File: config.mk
export PLATFORM = asap7
export DESIGN_NAME = imem_boot_loader
export DESIGN_NICKNAME = d
export VERILOG_FILES = /design/src/rtl/imem_boot_loader.sv
export SDC_FILE = /design/constraint.sdc
export NUM_CORES = 1
export LEC_CHECK = 0
export ABC_AREA = 1
export BUFFER_PORTS_ARGS = -buffer_cell BUFx2_ASAP7_75t_R
export CORE_MARGIN = 1
export CORE_UTILIZATION = 45
export CORNER = WC
export DETAILED_ROUTE_END_ITERATION = 10
export GPL_TIMING_DRIVEN = 0
export PLACE_DENSITY = 0.74
export SYNTH_ARGS = -nofsm -noshare
export SYNTH_HDL_FRONTEND = slang
export SYNTH_SLANG_ARGS = --single-unit
File: constraint.sdc
# times in ps, capacitances in fF
create_clock -name clk -period 480 [get_ports clk]
set_input_delay 96 -clock clk [delete_from_list [all_inputs] [get_ports clk]]
set_output_delay 96 -clock clk [all_outputs]
set_load 0.5 [all_outputs]
File: src/rtl/imem_boot_loader.sv
// Byte-stream boot loader: assembles little-endian words into instruction memory, then releases the core.
// Optional trailing XOR checksum check enabled by defining IMEM_BOOT_CHECKSUM_EN.
module imem_boot_loader #(
  parameter int unsigned ADDR_W    = 16,
  parameter int unsigned BASE_ADDR = 0,
  parameter int unsigned MAX_WORDS = 1024
) (
  input  logic              clk,
  input  logic              rst_n,
  input  logic              in_valid,
  input  logic [7:0]        in_data,
  output logic              in_ready,
  output logic              mem_we,
  output logic [ADDR_W-1:0] mem_addr,
  output logic [31:0]       mem_wdata,
  output logic              cpu_run,
  output logic              load_err,
  output logic [ADDR_W-1:0] words_loaded
);

`ifdef IMEM_BOOT_CHECKSUM_EN
  typedef enum logic [2:0] {LEN_LO, LEN_HI, DATA, CSUM, DONE, ERR} state_e;
`else
  typedef enum logic [2:0] {LEN_LO, LEN_HI, DATA, DONE, ERR} state_e;
`endif

  state_e            state_q;
  logic [7:0]        len_lo_q;
  logic [15:0]       words_left_q;
  logic [1:0]        lane_q;
  logic [23:0]       buf_q;
  logic              in_ready_q;
  logic              mem_we_q;
  logic [ADDR_W-1:0] mem_addr_q;
  logic [31:0]       mem_wdata_q;
  logic              cpu_run_q;
  logic              load_err_q;
  logic [ADDR_W-1:0] words_loaded_q;
`ifdef IMEM_BOOT_CHECKSUM_EN
  logic [7:0]        csum_q;
`endif

  logic        xfer;
  logic [15:0] len_d;
  logic [31:0] word_d;

  assign xfer   = in_valid && in_ready_q;
  assign len_d  = {in_data, len_lo_q};
  assign word_d = {in_data, buf_q};

  assign in_ready     = in_ready_q;
  assign mem_we       = mem_we_q;
  assign mem_addr     = mem_addr_q;
  assign mem_wdata    = mem_wdata_q;
  assign cpu_run      = cpu_run_q;
  assign load_err     = load_err_q;
  assign words_loaded = words_loaded_q;

  always_ff @(posedge clk or negedge rst_n) begin
    if (!rst_n) begin
      state_q        <= LEN_LO;
      len_lo_q       <= 8'd0;
      words_left_q   <= 16'd0;
      lane_q         <= 2'd0;
      buf_q          <= 24'd0;
      in_ready_q     <= 1'b1;
      mem_we_q       <= 1'b0;
      mem_addr_q     <= '0;
      mem_wdata_q    <= 32'd0;
      cpu_run_q      <= 1'b0;
      load_err_q     <= 1'b0;
      words_loaded_q <= '0;
`ifdef IMEM_BOOT_CHECKSUM_EN
      csum_q         <= 8'd0;
`endif
    end else begin
      mem_we_q <= 1'b0;
      case (state_q)
        LEN_LO: begin
          if (xfer) begin
            len_lo_q <= in_data;
            state_q  <= LEN_HI;
          end
        end
        LEN_HI: begin
          if (xfer) begin
            if (len_d == 16'd0) begin
`ifdef IMEM_BOOT_CHECKSUM_EN
              state_q <= CSUM;
`else
              state_q    <= DONE;
              in_ready_q <= 1'b0;
              cpu_run_q  <= 1'b1;
`endif
            end else if (32'(len_d) > MAX_WORDS) begin
              state_q    <= ERR;
              in_ready_q <= 1'b0;
              load_err_q <= 1'b1;
            end else begin
              state_q      <= DATA;
              words_left_q <= len_d;
            end
          end
        end
        DATA: begin
          if (xfer) begin
            lane_q <= lane_q + 2'd1;
`ifdef IMEM_BOOT_CHECKSUM_EN
            csum_q <= csum_q ^ in_data;
`endif
            case (lane_q)
              2'd0: buf_q[7:0]   <= in_data;
              2'd1: buf_q[15:8]  <= in_data;
              2'd2: buf_q[23:16] <= in_data;
              default: begin
                // Lane 3 completes the word: issue the write next cycle while bytes keep flowing.
                mem_we_q       <= 1'b1;
                mem_addr_q     <= ADDR_W'(BASE_ADDR) + words_loaded_q;
                mem_wdata_q    <= word_d;
                words_loaded_q <= words_loaded_q + ADDR_W'(1);
                words_left_q   <= words_left_q - 16'd1;
                if (words_left_q == 16'd1) begin
`ifdef IMEM_BOOT_CHECKSUM_EN
                  state_q <= CSUM;
`else
                  state_q    <= DONE;
                  in_ready_q <= 1'b0;
`endif
                end
              end
            endcase
          end
        end
`ifdef IMEM_BOOT_CHECKSUM_EN
        CSUM: begin
          if (xfer) begin
            in_ready_q <= 1'b0;
            if (in_data == csum_q) begin
              state_q   <= DONE;
              cpu_run_q <= 1'b1;
            end else begin
              state_q    <= ERR;
              load_err_q <= 1'b1;
            end
          end
        end
`endif
        DONE: begin
          // Entered on the last lane-3 byte; run starts once the final write pulse has gone out.
          in_ready_q <= 1'b0;
          cpu_run_q  <= 1'b1;
        end
        ERR: begin
          in_ready_q <= 1'b0;
          cpu_run_q  <= 1'b0;
          load_err_q <= 1'b1;
        end
        default: begin
          state_q    <= ERR;
          in_ready_q <= 1'b0;
          load_err_q <= 1'b1;
        end
      endcase
    end
  end

endmodule

# [Word-level counts from Yosys, hierarchy flattened]
# Index checks and enable logic that the tools add are counted.
[word_totals] inputBits=11 romBits=0 ff_bits=121 mem_count=0 mem_bits_rw=0 latch_bits=0 output_inout_bits=68
[classes] n_shift=0 reduce_logical=20 add_sub_neg=3 bitwise=4 div=0 multipliers=0 order_cmp=1 n_mux=31 eq_ne=17
[op_table] operator="16-bit two-way mux" count=5
[op_table] operator="16-bit one-hot mux with 2 select lines" count=1
[op_table] operator="3-bit two-way mux" count=7
[op_table] operator="2-bit inequality test (second input constant)" count=9
[op_table] operator="6-bit AND reduction" count=3
[op_table] operator="16-bit by 1-bit adder with 16-bit output (second input constant)" count=1
[op_table] operator="16-bit by 1-bit equality test with 1-bit output (second input constant)" count=1
[op_table] operator="16-bit by 11-bit > comparator with 1-bit output (second input constant)" count=1
[op_table] operator="16-bit logical NOT" count=1
[op_table] operator="16-bit by 1-bit subtractor with 16-bit output (second input constant)" count=1
[op_table] operator="3-bit AND reduction" count=5
[op_table] operator="1-bit two-way mux" count=14
[op_table] operator="3-bit one-hot mux with 4 select lines" count=1
[op_table] operator="3-bit by 2-bit equality test with 1-bit output (second input constant)" count=2
[op_table] operator="1-bit one-hot mux with 3 select lines" count=2
[op_table] operator="3-bit OR reduction" count=2
[op_table] operator="1-bit NOT" count=4
[op_table] operator="2-bit AND reduction" count=2
[op_table] operator="4-bit AND reduction" count=1
[op_table] operator="3-bit by 1-bit equality test with 1-bit output (second input constant)" count=1
[op_table] operator="3-bit equality test (second input constant)" count=1
[op_table] operator="3-bit logical NOT" count=1
[op_table] operator="3-bit inequality test (second input constant)" count=1
[op_table] operator="3-bit nonzero test" count=1
[op_table] operator="8 further kinds" count=8

# [Longest topological paths before layout]
# Gate-level depths: netlist (run 1).
[depth] ltp_word=5 depth_mapped=9

# [Worst setup path before layout (run 1)]
# No wires, ideal clock.
[synth_path] kind="register -> register" start="register state_q[1]" end="register words_left_q[14]" path_stages_with_launch=10 slack_ps=61.0 arrival_ps=382.1 setup_time_ps=36.9 synth_period_minus_slack_ps=419.0 cell_sequence="DFFASRHQNx1 INVx2 AND3x1 INVx2 NOR2x1 INVx1 NAND3x2 BUFx4f OAI21x1 OAI21x1"
[synth_via] elab_chain_cells=3 word_cells_on_any_way=10 cone_classes="eq/ne (7); mux (1); reduce/logical (2)"
[synth_rtl] item="from (decl)" line_no="27" source="state_e state_q;"
[synth_rtl] item="from (signal assigned)" line_no="61" source="state_q <= LEN_LO;"
[synth_rtl] item="from (signal assigned)" line_no="82" source="state_q <= LEN_HI;"
[synth_rtl] item="from (signal assigned)" line_no="91" source="state_q <= DONE;"
[synth_rtl] item="3-bit by 1-bit equality test with 1-bit output / 3-bit by 2-bit equality test with 1-bit output (equally long branches)" line_no="78" source="case (state_q)"
[synth_rtl] item="2-bit inequality test (no line) / 2-bit nonzero test (equally long branches)"
[synth_rtl] item="6-bit AND reduction (no line)"
[synth_rtl] item="to (signal assigned)" line_no="101" source="words_left_q <= len_d;"
[synth_rtl] item="to (signal assigned)" line_no="121" source="words_left_q <= words_left_q - 16'd1;"
[synth_rtl] item="to (decl)" line_no="29" source="logic [15:0] words_left_q;"
# Several ways; a longest one is shown, not always the timed one.
# A chain may end at the register's enable or synchronous reset.

# [Worst setup path after layout (run 1)]
[layout_path] start="register len_lo_q[0]" end="register words_left_q[7]"
[layout_via] elab_chain_cells=3 word_cells_on_any_way=5 cone_classes="order compare (1); eq/ne (2); reduce/logical (2)"
[layout_rtl] item="from (decl)" line_no="28" source="logic [7:0] len_lo_q;"
[layout_rtl] item="from (signal assigned)" line_no="81" source="len_lo_q <= in_data;"
[layout_rtl] item="16-bit by 11-bit > comparator with 1-bit output / 16-bit logical NOT (equally long branches)" line_no="95, 87"
[layout_rtl] item="2-bit inequality test (no line)"
[layout_rtl] item="6-bit AND reduction (no line) *"
# Every way passes the cells marked *; elsewhere a longest branch is shown, timed or not.

==> insert_results.sql, run 1 <==
INSERT INTO impl_metrics (metric_group, metric, value, unit) VALUES
('final_layout', 'area_growth_from_synthesis_to_final_layout', '21.34', '%'),
('power_and_ir_drop', 'p_int', '0.3547', 'mW'),
('placed_design', 'routabilityCongestion', '0.5761', ''),
('run_status', 'run_status', 'finished, final reports clean', ''),
('yosys', 'synthesis_warnings', '1', ''),
('floorplan', 'total_i_o_pin_count', '79', ''),
('yosys', 'yosysMostFrequentCell', 'DFFASRHQNx1_ASAP7_75t_R', ''),
('placed_design', 'detailed_place.area', '107.5', 'µm²'),
('yosys', 'synth_top_flop_cell', 'DFFASRHQNx1_ASAP7_75t_R', ''),
('worst_setup_path', 'critPathKind', 'flip-flop to flip-flop', ''),
('detailed_routing', 'detail-route-antenna-nets', '0', ''),
('placed_design', 'dp_hpwl', '1.319', 'mm'),
('detailed_routing', 'drcViolationCount', '0', ''),
('grt', 'first_global_vias', '5894', ''),
('timing', 'period_needed', '465.8', 'ps'),
('worst_setup_path', 'critical-path-top-cell-by-count', 'OAI21x1_ASAP7_75t_R', ''),
('final_layout', 'final_design_area_no_fill', '112.5', 'µm²'),
('clock_network', 'clock_sinks', '121', ''),
('yosys', 'yosys.area.top_type', 'DFFASRHQNx1_ASAP7_75t_R', ''),
('detailed_routing', 'drt-wirelength-per-cell', '1.829', 'µm'),
('clock_network', 'tritoncts_clock_tree', 'built', ''),
('detailed_routing', 'detailedRoute.firstPassIterationCount', '4', ''),
('timing', 'post-route-period-util', '97.03', '%'),
('placed_design', 'port_buffers', '78', ''),
('grt', 'grt_start_max_net_pins', '47', ''),
('clock_network', 'cts.htree.levels', '4', ''),
('worst_setup_path', 'critical_path_required', '567', 'ps'),
('yosys', 'netlist_top_cells_count', '121 x DFFASRHQNx1_ASAP7_75t_R, 106 x NOR2x1_ASAP7_75t_R, 100 x INVx1_ASAP7_75t_R, 90 x AO21x1_ASAP7_75t_R, 48 x OAI21x1_ASAP7_75t_R', ''),
('detailed_routing', 'm3WireLength', '875', 'µm'),
('worst_setup_path', 'maximum_fanout_along_the_worst_path', '10', ''),
('final_layout', 'drive_above_1_share', '24.04', '%'),
('power_and_ir_drop', 'sequentialPowerShare', '32.8', '%'),
('final_layout', 'finish.net_count', '880', ''),
('power_and_ir_drop', 'ir_drop', '1.870', 'mV'),
('timing', 'timing.fmax', '2147', 'MHz'),
('yosys', 'synth.area.top_cells', 'DFFASRHQNx1_ASAP7_75t_R 49%, NOR2x1_ASAP7_75t_R 10%, AO21x1_ASAP7_75t_R 8.5%, OAI21x1_ASAP7_75t_R 6.0%, INVx1_ASAP7_75t_R 4.7%', ''),
('timing', 'timing_hold_violations_final', '0', ''),
('timing', 'clock_skew', '11.21', 'ps'),
('detailed_routing', 'detail_route.vias_per_cell', '6.283', ''),
('timing', 'finalMaxSlewViolations', '0', ''),
('yosys', 'yosys_cell_types', '29', ''),
('worst_setup_path', 'critical_path.top_delay_family', 'flip-flops', ''),
('detailed_routing', 'initialDrtViolationCount', '165', ''),
('job', 'drv.max_cap_violation_count', '0', ''),
('grt', 'grtUsageTotal', '8.698', '%'),
('worst_setup_path', 'critPathBufInv', '2', ''),
('power_and_ir_drop', 'combinational_share_of_power', '22.0', '%'),
('worst_setup_path', 'worst_stage_delay_on_the_critical_path', '112', 'ps'),
('floorplan', 'floorplan_core_area', '200.9', 'µm²'),
('final_layout', 'antennaDiodeCount', '0', ''),
('timing', 'tightestPinTransition', '114.5', 'ps'),
('detailed_routing', 'routed-wl-m4', '198', 'µm'),
('detailed_routing', 'route.final.wire_length', '1.803', 'mm'),
('power_and_ir_drop', 'cellLeakagePower', '1317', 'nW'),
('worst_hold_path', 'worstHoldPathType', 'primary input to asynchronous set/reset pin', ''),
('floorplan', 'initial_utilization', '46.14', '%'),
('detailed_routing', 'route.vias.total', '6195', ''),
('final_layout', 'multi_input_area', '38.97', 'µm²'),
('timing', 'setup_viol_count_final', '0', ''),
('yosys', 'synth-seq-cells', '121', ''),
('clock_network', 'clock-root-buffer', 'BUFx4_ASAP7_75t_R', ''),
('final_layout', 'final.fill_count', '1077', ''),
('worst_setup_path', 'worstSetupStartpoint', 'len_lo_q[0]', ''),
('yosys', 'share_of_the_synthesized_area_in_the_top_cell_type', '49.48', '%'),
('clock_network', 'clock_path_buffers', '2', ''),
('yosys', 'syn_area_per_cell', '0.1431', 'µm²'),
('floorplan', 'die-height', '16.35', 'µm'),
('power_and_ir_drop', 'cell_pwr_density', '4782', 'mW/mm²'),
('yosys', 'ys_seq_area_share', '49.48', '%'),
('floorplan', 'dieArea', '267.4', 'µm²'),
('timing', 'timing.max_slew.rel_slack', '64.23', '%');
## flip-flops by register name (all words and copies together), names as in the netlist
register,flops
buf_q,24
in_ready,1
mem_wdata,32
len_lo_q,8
words_left_q,16
lane_q,2
load_err,1
mem_addr,16
cpu_run,1
words_loaded,16
mem_we,1
state_q,3
## worst reg2reg max path, stage delays in order (launching register included)
cell,delay (ps)
DFFASRHQNx1_ASAP7_75t_R,112
NAND2x1_ASAP7_75t_R,36
NOR2x1_ASAP7_75t_R,22
AND2x2_ASAP7_75t_R,42
AOI21x1_ASAP7_75t_R,40
OAI21x1_ASAP7_75t_R,35
INVx2_ASAP7_75t_R,50
BUFx6f_ASAP7_75t_R,54
OAI21x1_ASAP7_75t_R,26
OAI21x1_ASAP7_75t_R,14
## layer usage
metal  track usage (%)  vias to the layer above  share of wire, %
M1                   -                     2347                 -
M2               20.97                     3475                38
M5               1.808                        0               2.2
M4               2.746                       45                11
M7                   0                        -                 0
M3               17.20                      328                49
M6                   0                        0                 0
## cells in the final DEF, fill, tap and decap left out, types with 16 or more instances in the layout
cell type / netlist / routed
DFFASRHQNx1_ASAP7_75t_R: 121 / 121
TIEHIx1_ASAP7_75t_R: 1 / 121
NOR2x1_ASAP7_75t_R: 106 / 106
INVx1_ASAP7_75t_R: 100 / 100
BUFx2_ASAP7_75t_R: 10 / 91
AO21x1_ASAP7_75t_R: 90 / 90
OAI21x1_ASAP7_75t_R: 48 / 48
NAND2x1_ASAP7_75t_R: 40 / 40
XOR2x2_ASAP7_75t_R: 19 / 19
AND3x1_ASAP7_75t_R: 18 / 18
AND2x2_ASAP7_75t_R: 17 / 17
OA21x2_ASAP7_75t_R: 17 / 17
BUFx10_ASAP7_75t_R: 0 / 16
## cell type report
| type | count | area share, % |
|---|---|---|
| timing repair buffer | 82 | 5.898 |
| buffer | 26 | 2.566 |
| tap | 104 | 2.696 |
| inverter | 109 | 4.381 |
| multi-input combinational | 391 | 34.65 |
| clock inverter | 10 | 0.7388 |
| tie | 121 | 4.705 |
| clock buffer | 22 | 3.590 |
| sequential | 121 | 40.78 |
## power groups by stage
stage / Combinational [mW] / Sequential [mW] / Clock (mW)
final: 0.119 / 0.177 / 0.243
after global routing: 0.125 / 0.177 / 0.254
after CTS: 0.118 / 0.177 / 0.244
after detailed placement: 0.118 / 0.180 / 0
after global placement: 0.115 / 0.181 / 0
after floorplan: 0.0989 / 0.179 / 0
## cell families (layout without fill, tap and decap cells)
logic type,count (synthesis),count (layout),share of synthesized area (%)
xor+xnor,19,19,3.287
flops,121,121,49.48
simple gates,203,203,20.48
compound gates,169,169,18.28
buf+inv,135,249,8.430
other cells,1,121,0.04718
## metrics by stage
step | instances | power (mW) | setup TNS (ps) | util, % | setup WS, ps
floorplan | 768 | 0.2776 | 0 | - | 60.97
global placement | 950 | 0.2959 | -106.6 | 53.09 | -99.94
detailed placement | 952 | 0.2977 | -39.53 | 53.49 | -5.607
CTS | 985 | 0.5384 | 0 | 55.95 | 15.93
global route | 986 | 0.5564 | 0 | 55.99 | 3.224
finish | 986 | 0.5380 | 0 | 55.99 | 14.24
## path summary, 6_finish.rpt
| path | to | slack, ps | depth (start not counted) |
|---|---|---|---|
| setup / recovery | words_left_q[7] | 14 | 9 |
| setup reg to reg | words_left_q[7] | 14 | 9 |
| min in group clk | buf_q[16] | 20 | 2 |
| max in group asynchronous | mem_wdata[25] | 299 | 4 |
| hold reg to reg | load_err | 83 | 1 |
| hold / removal | state_q[1] | 8 | 2 |
## what timing repair did
action                                  in CTS  in global routing
hold buffers                                 1                  0
gates resized for setup                      0                  0
setup buffers                                0                  1
endpoints found under the setup margin       0                 10
endpoints found under the hold margin       34                  0
Note: power is estimated with default switching activity, not from simulation.
==> inputs of run 2 (changes only) <==
Settings changed: CORE_ASPECT_RATIO set to 0.7.
==> insert_results.sql, run 2 (synthesized netlist as in run 1, its figures left out) <==
INSERT INTO impl_metrics (metric_group, metric, value, unit) VALUES
('grt', 'routing_usage_on_m2', '21.59', '%'),
('detailed_routing', 'route.vias.total', '6259', ''),
('worst_setup_path', 'slowest_cell_on_crit_path', 'DFFASRHQNx1_ASAP7_75t_R', ''),
('worst_setup_path', 'critical_path.top_delay_family', 'simple AND/OR/NAND/NOR gates', ''),
('grt', 'gr-usage-m3', '15.06', '%'),
('final_layout', 'antennaDiodeCount', '0', ''),
('worst_setup_path', 'worstRegToRegCells', '7', ''),
('timing', 'post-route-period-util', '96.81', '%'),
('power_and_ir_drop', 'cell_pwr_density', '4863', 'mW/mm²'),
('grt', 'gr-total-overflow', '0', ''),
('timing', 'period_needed', '464.7', 'ps'),
('worst_setup_path', 'worst_ep_arrival_time', '554', 'ps'),
('grt', 'grt_start_max_net_pins', '50', ''),
('final_layout', 'multi_input_area', '38.97', 'µm²'),
('placed_design', 'dp_hpwl', '1.367', 'mm'),
('timing', 'timing.max_slew.rel_slack', '69.16', '%'),
('final_layout', 'largest_register_ffs', '32', ''),
('clock_network', 'tritoncts_clock_tree', 'built', ''),
('final_layout', 'drive_above_1_share', '23.95', '%'),
('floorplan', 'total_i_o_pin_count', '79', ''),
('final_layout', 'final_cell_mix', '121 x DFFASRHQNx1_ASAP7_75t_R, 121 x TIEHIx1_ASAP7_75t_R, 106 x NOR2x1_ASAP7_75t_R, 100 x INVx1_ASAP7_75t_R', ''),
('timing', 'finalMaxSlewViolations', '0', ''),
('placed_design', 'routabilityCongestion', '0.5440', ''),
('floorplan', 'num_rows', '44', ''),
('timing', 'timing_hold_violations_final', '0', ''),
('timing', 'setup_viol_count_final', '0', ''),
('floorplan', 'floorplan.die.width', '19.15', 'µm'),
('detailed_routing', 'initialDrtViolationCount', '115', ''),
('placed_design', 'numPlacedInstances', '936', ''),
('detailed_routing', 'detail_route.vias_per_cell', '6.459', ''),
('floorplan', 'initial_utilization', '45.58', '%'),
('power_and_ir_drop', 'ir_drop', '1.927', 'mV'),
('detailed_routing', 'route.final.wire_length', '1.815', 'mm'),
('grt', 'grt_most_used_layer', 'M2', ''),
('final_layout', 'finish.net_count', '879', ''),
('timing', 'timing.fmax', '2152', 'MHz'),
('clock_network', 'clock-root-buffer', 'BUFx4_ASAP7_75t_R', ''),
('detailed_routing', 'drt-wirelength-per-cell', '1.873', 'µm'),
('grt', 'global_route.usage.m4', '2.956', '%'),
('worst_setup_path', 'critical_path.reg2reg.endpoint', 'words_loaded[5]', ''),
('final_layout', 'storage_element_area', '45.87', 'µm²'),
('timing', 'setup_slack', '15.31', 'ps'),
('clock_network', 'clkSlewWorstSetupHoldPaths', '22', 'ps'),
('clock_network', 'cts.htree.levels', '4', ''),
('worst_setup_path', 'cp-end-kind', 'flip-flop', ''),
('worst_setup_path', 'critical_path_required', '569', 'ps'),
('detailed_routing', 'detailedRoute.firstPassIterationCount', '4', ''),
('grt', 'grtUsageTotal', '8.463', '%'),
('grt', 'first_global_vias', '5608', ''),
('worst_setup_path', 'maximum_fanout_along_the_worst_path', '10', ''),
('floorplan', 'dieArea', '268.3', 'µm²'),
('power_and_ir_drop', 'cellLeakagePower', '1327', 'nW'),
('detailed_routing', 'drcViolationCount', '0', ''),
('worst_setup_path', 'reg2reg_slack', '15', 'ps'),
('worst_hold_path', 'worstHoldPathType', 'primary input to asynchronous set/reset pin', ''),
('job', 'drv.max_cap_violation_count', '0', ''),
('worst_setup_path', 'worst_stage_delay_on_the_critical_path', '121', 'ps'),
('final_layout', 'layoutNonFillerInstCount', '969', ''),
('timing', 'tightestPinTransition', '98.70', 'ps'),
('detailed_routing', 'detail-route-antenna-nets', '0', ''),
('floorplan', 'floorplan_core_area', '203.4', 'µm²'),
('clock_network', 'cts_buffers', '17', ''),
('worst_setup_path', 'crit_chain', 'AND3x1 > BUFx6f > NAND2x2 > INVx3 > NAND2x1 > NOR2x1 > XOR2x2', ''),
('worst_setup_path', 'timing.critical_path.from_type', 'flip-flop', ''),
('final_layout', 'area_growth_from_synthesis_to_final_layout', '21.19', '%'),
('worst_setup_path', 'critPathKind', 'flip-flop to flip-flop', ''),
('timing', 'clock_skew', '7.696', 'ps'),
('run_status', 'run_status', 'finished, final reports clean', ''),
('worst_setup_path', 'worstReg2RegStart', 'state_q[0]', ''),
('placed_design', 'port_buffers', '78', ''),
('floorplan', 'die-height', '14.01', 'µm'),
('worst_setup_path', 'critPathBufInv', '2', ''),
('grt', 'grt_first_pass_wirelength', '2.852', 'mm'),
('timing', 'rsz0062_at_grt', 'false', ''),
('final_layout', 'final.fill_count', '1043', ''),
('clock_network', 'clock_sinks', '121', ''),
('clock_network', 'clock_latency', '123', 'ps'),
('clock_network', 'clock_path_buffers', '2', ''),
('placed_design', 'pre_cts_ws', '-8.201', 'ps');
## run 2: routing by layer
metal	up-vias	routed length, µm	part of all wire (%)
M2	3472	753	41
M3	385	803	44
M6	0	0	0
M4	57	206	11
M5	0	51	2.8
M7	-	0	0
M1	2345	-	-
## run 2: what timing repair did
item                                   in CTS  in global routing
setup buffers                               0                  0
resized for setup                           0                  3
endpoints found under the hold margin      31                  0
setup endpoints to repair                   0                 11
hold buffers                                1                  0
## run 2: where the power goes
| group | internal, mW | switching, mW | leakage (nW) |
|---|---|---|---|
| sequential | 0.167 | 0.00945 | 265 |
| clock | 0.152 | 0.0990 | 100 |
| combinational | 0.0460 | 0.0715 | 962 |
| total | 0.365 | 0.180 | 1330 |
## run 2: how the worst max path moves through the flow
stage | cells after the start | from | slack, ps | endpoint
final | 7 | state_q[0] | 15 | words_loaded[5]
after global routing | 8 | lane_q[0] | 2 | words_loaded[5]
after CTS | 6 | state_q[0] | 12 | mem_wdata[30]
after detailed placement | 10 | in_data[5] | -8 | words_left_q[12]
after global placement | 1 | rst_n | -112 | in_ready
after floorplan | 9 | state_q[1] | 61 | words_left_q[14]
## run 2: per-stage QoR
step / total power, mW / instance area (µm²) / hold WS, ps / setup TNS [ps] / utilization (%)
after CTS: 0.5477 / 112.3 / 3.851 / 0 / 55.21
after global placement: 0.2955 / 106.2 / 81.34 / -141.0 / 52.22
final: 0.5463 / 112.3 / 4.447 / 0 / 55.24
after floorplan: 0.2776 / 97.95 / 53.16 / 0 / -
after global routing: 0.5642 / 112.3 / 0.9516 / 0 / 55.24
after detailed placement: 0.2979 / 107.1 / 83.25 / -47.24 / 52.67
## run 2: area by class of cell
class,count,area share [%]
clock inverter,8,0.6360
buffer,26,2.609
clock buffer,24,3.894
tap,88,2.284
timing repair buffer,81,5.944
inverter,109,4.400
sequential,121,40.83
multi-input combinational,391,34.69
tie,121,4.711
==> inputs of run 3 (changes only) <==
Settings changed: ABC_AREA 1 to unset.
==> insert_results.sql, run 3 <==
INSERT INTO impl_metrics (metric_group, metric, value, unit) VALUES
('timing', 'finalMaxSlewViolations', '0', ''),
('yosys', 'syn_inst', '582', ''),
('worst_setup_path', 'slowest_cell_on_crit_path', 'DFFASRHQNx1_ASAP7_75t_R', ''),
('floorplan', 'dieArea', '255.0', 'µm²'),
('placed_design', 'pre_cts_ws', '-84.29', 'ps'),
('final_layout', 'finish.net_count', '831', ''),
('yosys', 'yosys_cell_types', '31', ''),
('final_layout', 'final.fill_count', '958', ''),
('floorplan', 'total_i_o_pin_count', '79', ''),
('timing', 'setup_slack', '9.147', 'ps'),
('timing', 'rsz0062_at_grt', 'false', ''),
('detailed_routing', 'initialDrtViolationCount', '177', ''),
('grt', 'gr-total-overflow', '0', ''),
('yosys', 'synthesis_warnings', '1', ''),
('timing', 'tightestPinTransition', '118.3', 'ps'),
('yosys', 'yosysMostFrequentCell', 'DFFASRHQNx1_ASAP7_75t_R', ''),
('power_and_ir_drop', 'ir_drop', '3.926', 'mV'),
('yosys', 'share_of_the_synthesized_area_in_the_top_cell_type', '52.44', '%'),
('worst_setup_path', 'critical_path.top_delay_family', 'simple AND/OR/NAND/NOR gates', ''),
('timing', 'period_needed', '470.9', 'ps'),
('worst_setup_path', 'worst_stage_delay_on_the_critical_path', '96', 'ps'),
('worst_setup_path', 'critical-path-top-cell-by-count', 'OR4x1_ASAP7_75t_R', ''),
('yosys', 'netlist_top_cells_count', '121 x DFFASRHQNx1_ASAP7_75t_R, 90 x INVx1_ASAP7_75t_R, 49 x AO21x1_ASAP7_75t_R, 46 x OA21x2_ASAP7_75t_R, 40 x NOR2x1_ASAP7_75t_R', ''),
('clock_network', 'cts_buffers', '17', ''),
('yosys', 'syn_area_per_cell', '0.1503', 'µm²'),
('yosys', 'ys_seq_area_share', '52.44', '%'),
('detailed_routing', 'detail-route-antenna-nets', '0', ''),
('detailed_routing', 'route.vias.total', '6318', ''),
('grt', 'first_global_vias', '5502', ''),
('worst_hold_path', 'worstHoldPathType', 'primary input to asynchronous set/reset pin', ''),
('final_layout', 'area_growth_from_synthesis_to_final_layout', '24.50', '%'),
('power_and_ir_drop', 'cell_pwr_density', '3951', 'mW/mm²'),
('yosys', 'synth_top_flop_cell', 'DFFASRHQNx1_ASAP7_75t_R', ''),
('power_and_ir_drop', 'cellLeakagePower', '1233', 'nW'),
('timing', 'post-route-period-util', '98.09', '%'),
('yosys', 'synth-seq-cells', '121', ''),
('timing', 'timing.fmax', '2124', 'MHz'),
('clock_network', 'clock_latency', '125', 'ps'),
('final_layout', 'largest_register_ffs', '32', ''),
('run_status', 'run_status', 'finished, final reports clean', ''),
('placed_design', 'routabilityCongestion', '0.5589', ''),
('grt', 'grt_start_max_net_pins', '45', ''),
('final_layout', 'antennaDiodeCount', '0', ''),
('worst_setup_path', 'worst_ep_arrival_time', '561', 'ps'),
('detailed_routing', 'drt-wirelength-per-cell', '1.984', 'µm'),
('placed_design', 'detailed_place.area', '101.7', 'µm²'),
('timing', 'setup_viol_count_final', '0', ''),
('floorplan', 'floorplan_core_area', '188.6', 'µm²'),
('detailed_routing', 'detail_route.vias_per_cell', '6.890', ''),
('worst_setup_path', 'critPathBufInv', '1', ''),
('worst_setup_path', 'critPathKind', 'flip-flop to flip-flop', ''),
('yosys', 'synth_area', '87.47', 'µm²'),
('clock_network', 'clkSlewWorstSetupHoldPaths', '24', 'ps'),
('clock_network', 'tritoncts_clock_tree', 'built', ''),
('detailed_routing', 'detailedRoute.firstPassIterationCount', '6', ''),
('placed_design', 'dp_hpwl', '1.323', 'mm'),
('clock_network', 'clock-root-buffer', 'BUFx4_ASAP7_75t_R', ''),
('power_and_ir_drop', 'p_total', '0.4302', 'mW'),
('yosys', 'synth.area.top_cells', 'DFFASRHQNx1_ASAP7_75t_R 52%, OA21x2_ASAP7_75t_R 5.4%, AO21x1_ASAP7_75t_R 4.9%, INVx1_ASAP7_75t_R 4.5%, NOR2x1_ASAP7_75t_R 4.0%', ''),
('detailed_routing', 'route.final.wire_length', '1.819', 'mm'),
('worst_setup_path', 'timing.critical_path.from_type', 'flip-flop', ''),
('floorplan', 'die-height', '13.66', 'µm'),
('timing', 'timing_hold_violations_final', '0', ''),
('job', 'drv.max_cap_violation_count', '0', ''),
('grt', 'grt_first_pass_wirelength', '2.853', 'mm'),
('worst_setup_path', 'crit_chain', 'OR4x1 > OR3x1 > OR5x1 > BUFx3 > OR4x1 > XNOR2x2', ''),
('worst_setup_path', 'cp-end-kind', 'flip-flop', ''),
('worst_setup_path', 'maximum_fanout_along_the_worst_path', '8', ''),
('yosys', 'yosys.area.top_type', 'DFFASRHQNx1_ASAP7_75t_R', ''),
('floorplan', 'floorplan.die.width', '18.66', 'µm'),
('detailed_routing', 'drcViolationCount', '0', ''),
('floorplan', 'initial_utilization', '46.37', '%'),
('clock_network', 'clock_sinks', '121', ''),
('yosys', 'async_flop_share', '100.0', '%'),
('clock_network', 'cts.htree.levels', '4', ''),
('timing', 'timing.max_slew.rel_slack', '63.04', '%'),
('final_layout', 'drive_above_1_share', '31.09', '%'),
('worst_setup_path', 'critical_path_required', '570', 'ps'),
('placed_design', 'port_buffers', '77', ''),
('floorplan', 'num_rows', '42', ''),
('clock_network', 'clock_path_buffers', '2', ''),
('final_layout', 'final_cell_mix', '121 x DFFASRHQNx1_ASAP7_75t_R, 121 x TIEHIx1_ASAP7_75t_R, 117 x BUFx2_ASAP7_75t_R, 88 x INVx1_ASAP7_75t_R, 49 x AO21x1_ASAP7_75t_R', ''),
('timing', 'sum_neg_setup_slack', '0', 'ps'),
('timing', 'clock_skew', '8.302', 'ps'),
('grt', 'grtUsageTotal', '8.939', '%'),
('final_layout', 'final_design_area_no_fill', '108.9', 'µm²');
run 3: changes by cell type after synthesis, moves of 8 or more:
cell and delta:
INVx1_ASAP7_75t_R -10, OA21x2_ASAP7_75t_R +29, OR3x1_ASAP7_75t_R +24, AND4x1_ASAP7_75t_R +11, XOR2x2_ASAP7_75t_R -19, BUFx2_ASAP7_75t_R +19
AOI211x1_ASAP7_75t_R +11, OAI22x1_ASAP7_75t_R +8, OAI21x1_ASAP7_75t_R -43, XNOR2x2_ASAP7_75t_R +15, NOR2x1_ASAP7_75t_R -66, AO21x1_ASAP7_75t_R -41
run 3: worst paths after layout:
| check | slack (ps) | depth (start not counted) | startpoint | endpoint |
|---|---|---|---|---|
| min in group clk | 22 | 2 | in_data[7] | buf_q[15] |
| max in group asynchronous | 275 | 4 | rst_n | words_left_q[8] |
| worst min-delay path | 0.3 | 2 | rst_n | mem_addr[9] |
| worst max register to register | 9 | 6 | words_loaded[3] | words_loaded[15] |
| worst min register to register | 85 | 1 | words_left_q[7] | words_left_q[7] |
| worst max-delay path | 9 | 6 | words_loaded[3] | words_loaded[15] |
run 3: where the power goes:
part           internal (mW)  leakage [nW]  switching (mW)
clock                  0.140          96.2           0.104
combinational        0.00707           856          0.0159
sequential             0.160           281         0.00122
total                  0.308          1230           0.121
run 3: cell families after synthesis:
group	synth area share [%]
AND/OR/NAND/NOR	17.34
AO/OA/AOI/OAI	19.57
buffers and inverters	7.851
flip-flops	52.44
XOR/XNOR	2.750
other	0.05001
run 3: area by class of cell:
| class | instances | area [µm²] | share of cell area, % |
|---|---|---|---|
| sequential | 121 | 45.87 | 42.12 |
| tie | 121 | 5.293 | 4.860 |
| multi-input combinational | 333 | 34.88 | 32.03 |
| tap | 84 | 2.449 | 2.249 |
| clock buffer | 20 | 3.849 | 3.535 |
| timing repair buffer | 99 | 8.034 | 7.377 |
| clock inverter | 12 | 1.487 | 1.366 |
| inverter | 90 | 3.966 | 3.642 |
| buffer | 37 | 3.076 | 2.825 |
run 3: metrics by stage:
stage / utilization (%) / cells / hold WS [ps]
6_report: 57.74 / 917 / 0.3428
3_5_place_dp: 53.92 / 865 / 84.52
4_1_cts: 57.25 / 906 / 4.275
2_1_floorplan: - / 702 / 53.16
5_1_grt: 57.74 / 917 / 0.07053
3_3_place_gp: 53.43 / 863 / 84.42
run 3: timing repair:
item / 4_1_cts / 5_1_grt
setup buffers: 8 / 11
gates resized for setup: 8 / 6
hold buffers: 1 / 0
hold endpoints to repair: 35 / 0
setup endpoints to repair: 82 / 54
pin swaps: 0 / 3
run 3: metal layers:
metal | global-route usage, % | wire length [µm] | up-vias | part of all wire, %
M7 | 0 | 0 | - | 0
M6 | 0 | 3 | 0 | 0.16
M5 | 2.306 | 43 | 3 | 2.4
M4 | 3.574 | 253 | 50 | 14
M3 | 14.80 | 762 | 466 | 42
M2 | 23.86 | 756 | 3511 | 42
M1 | - | - | 2288 | -
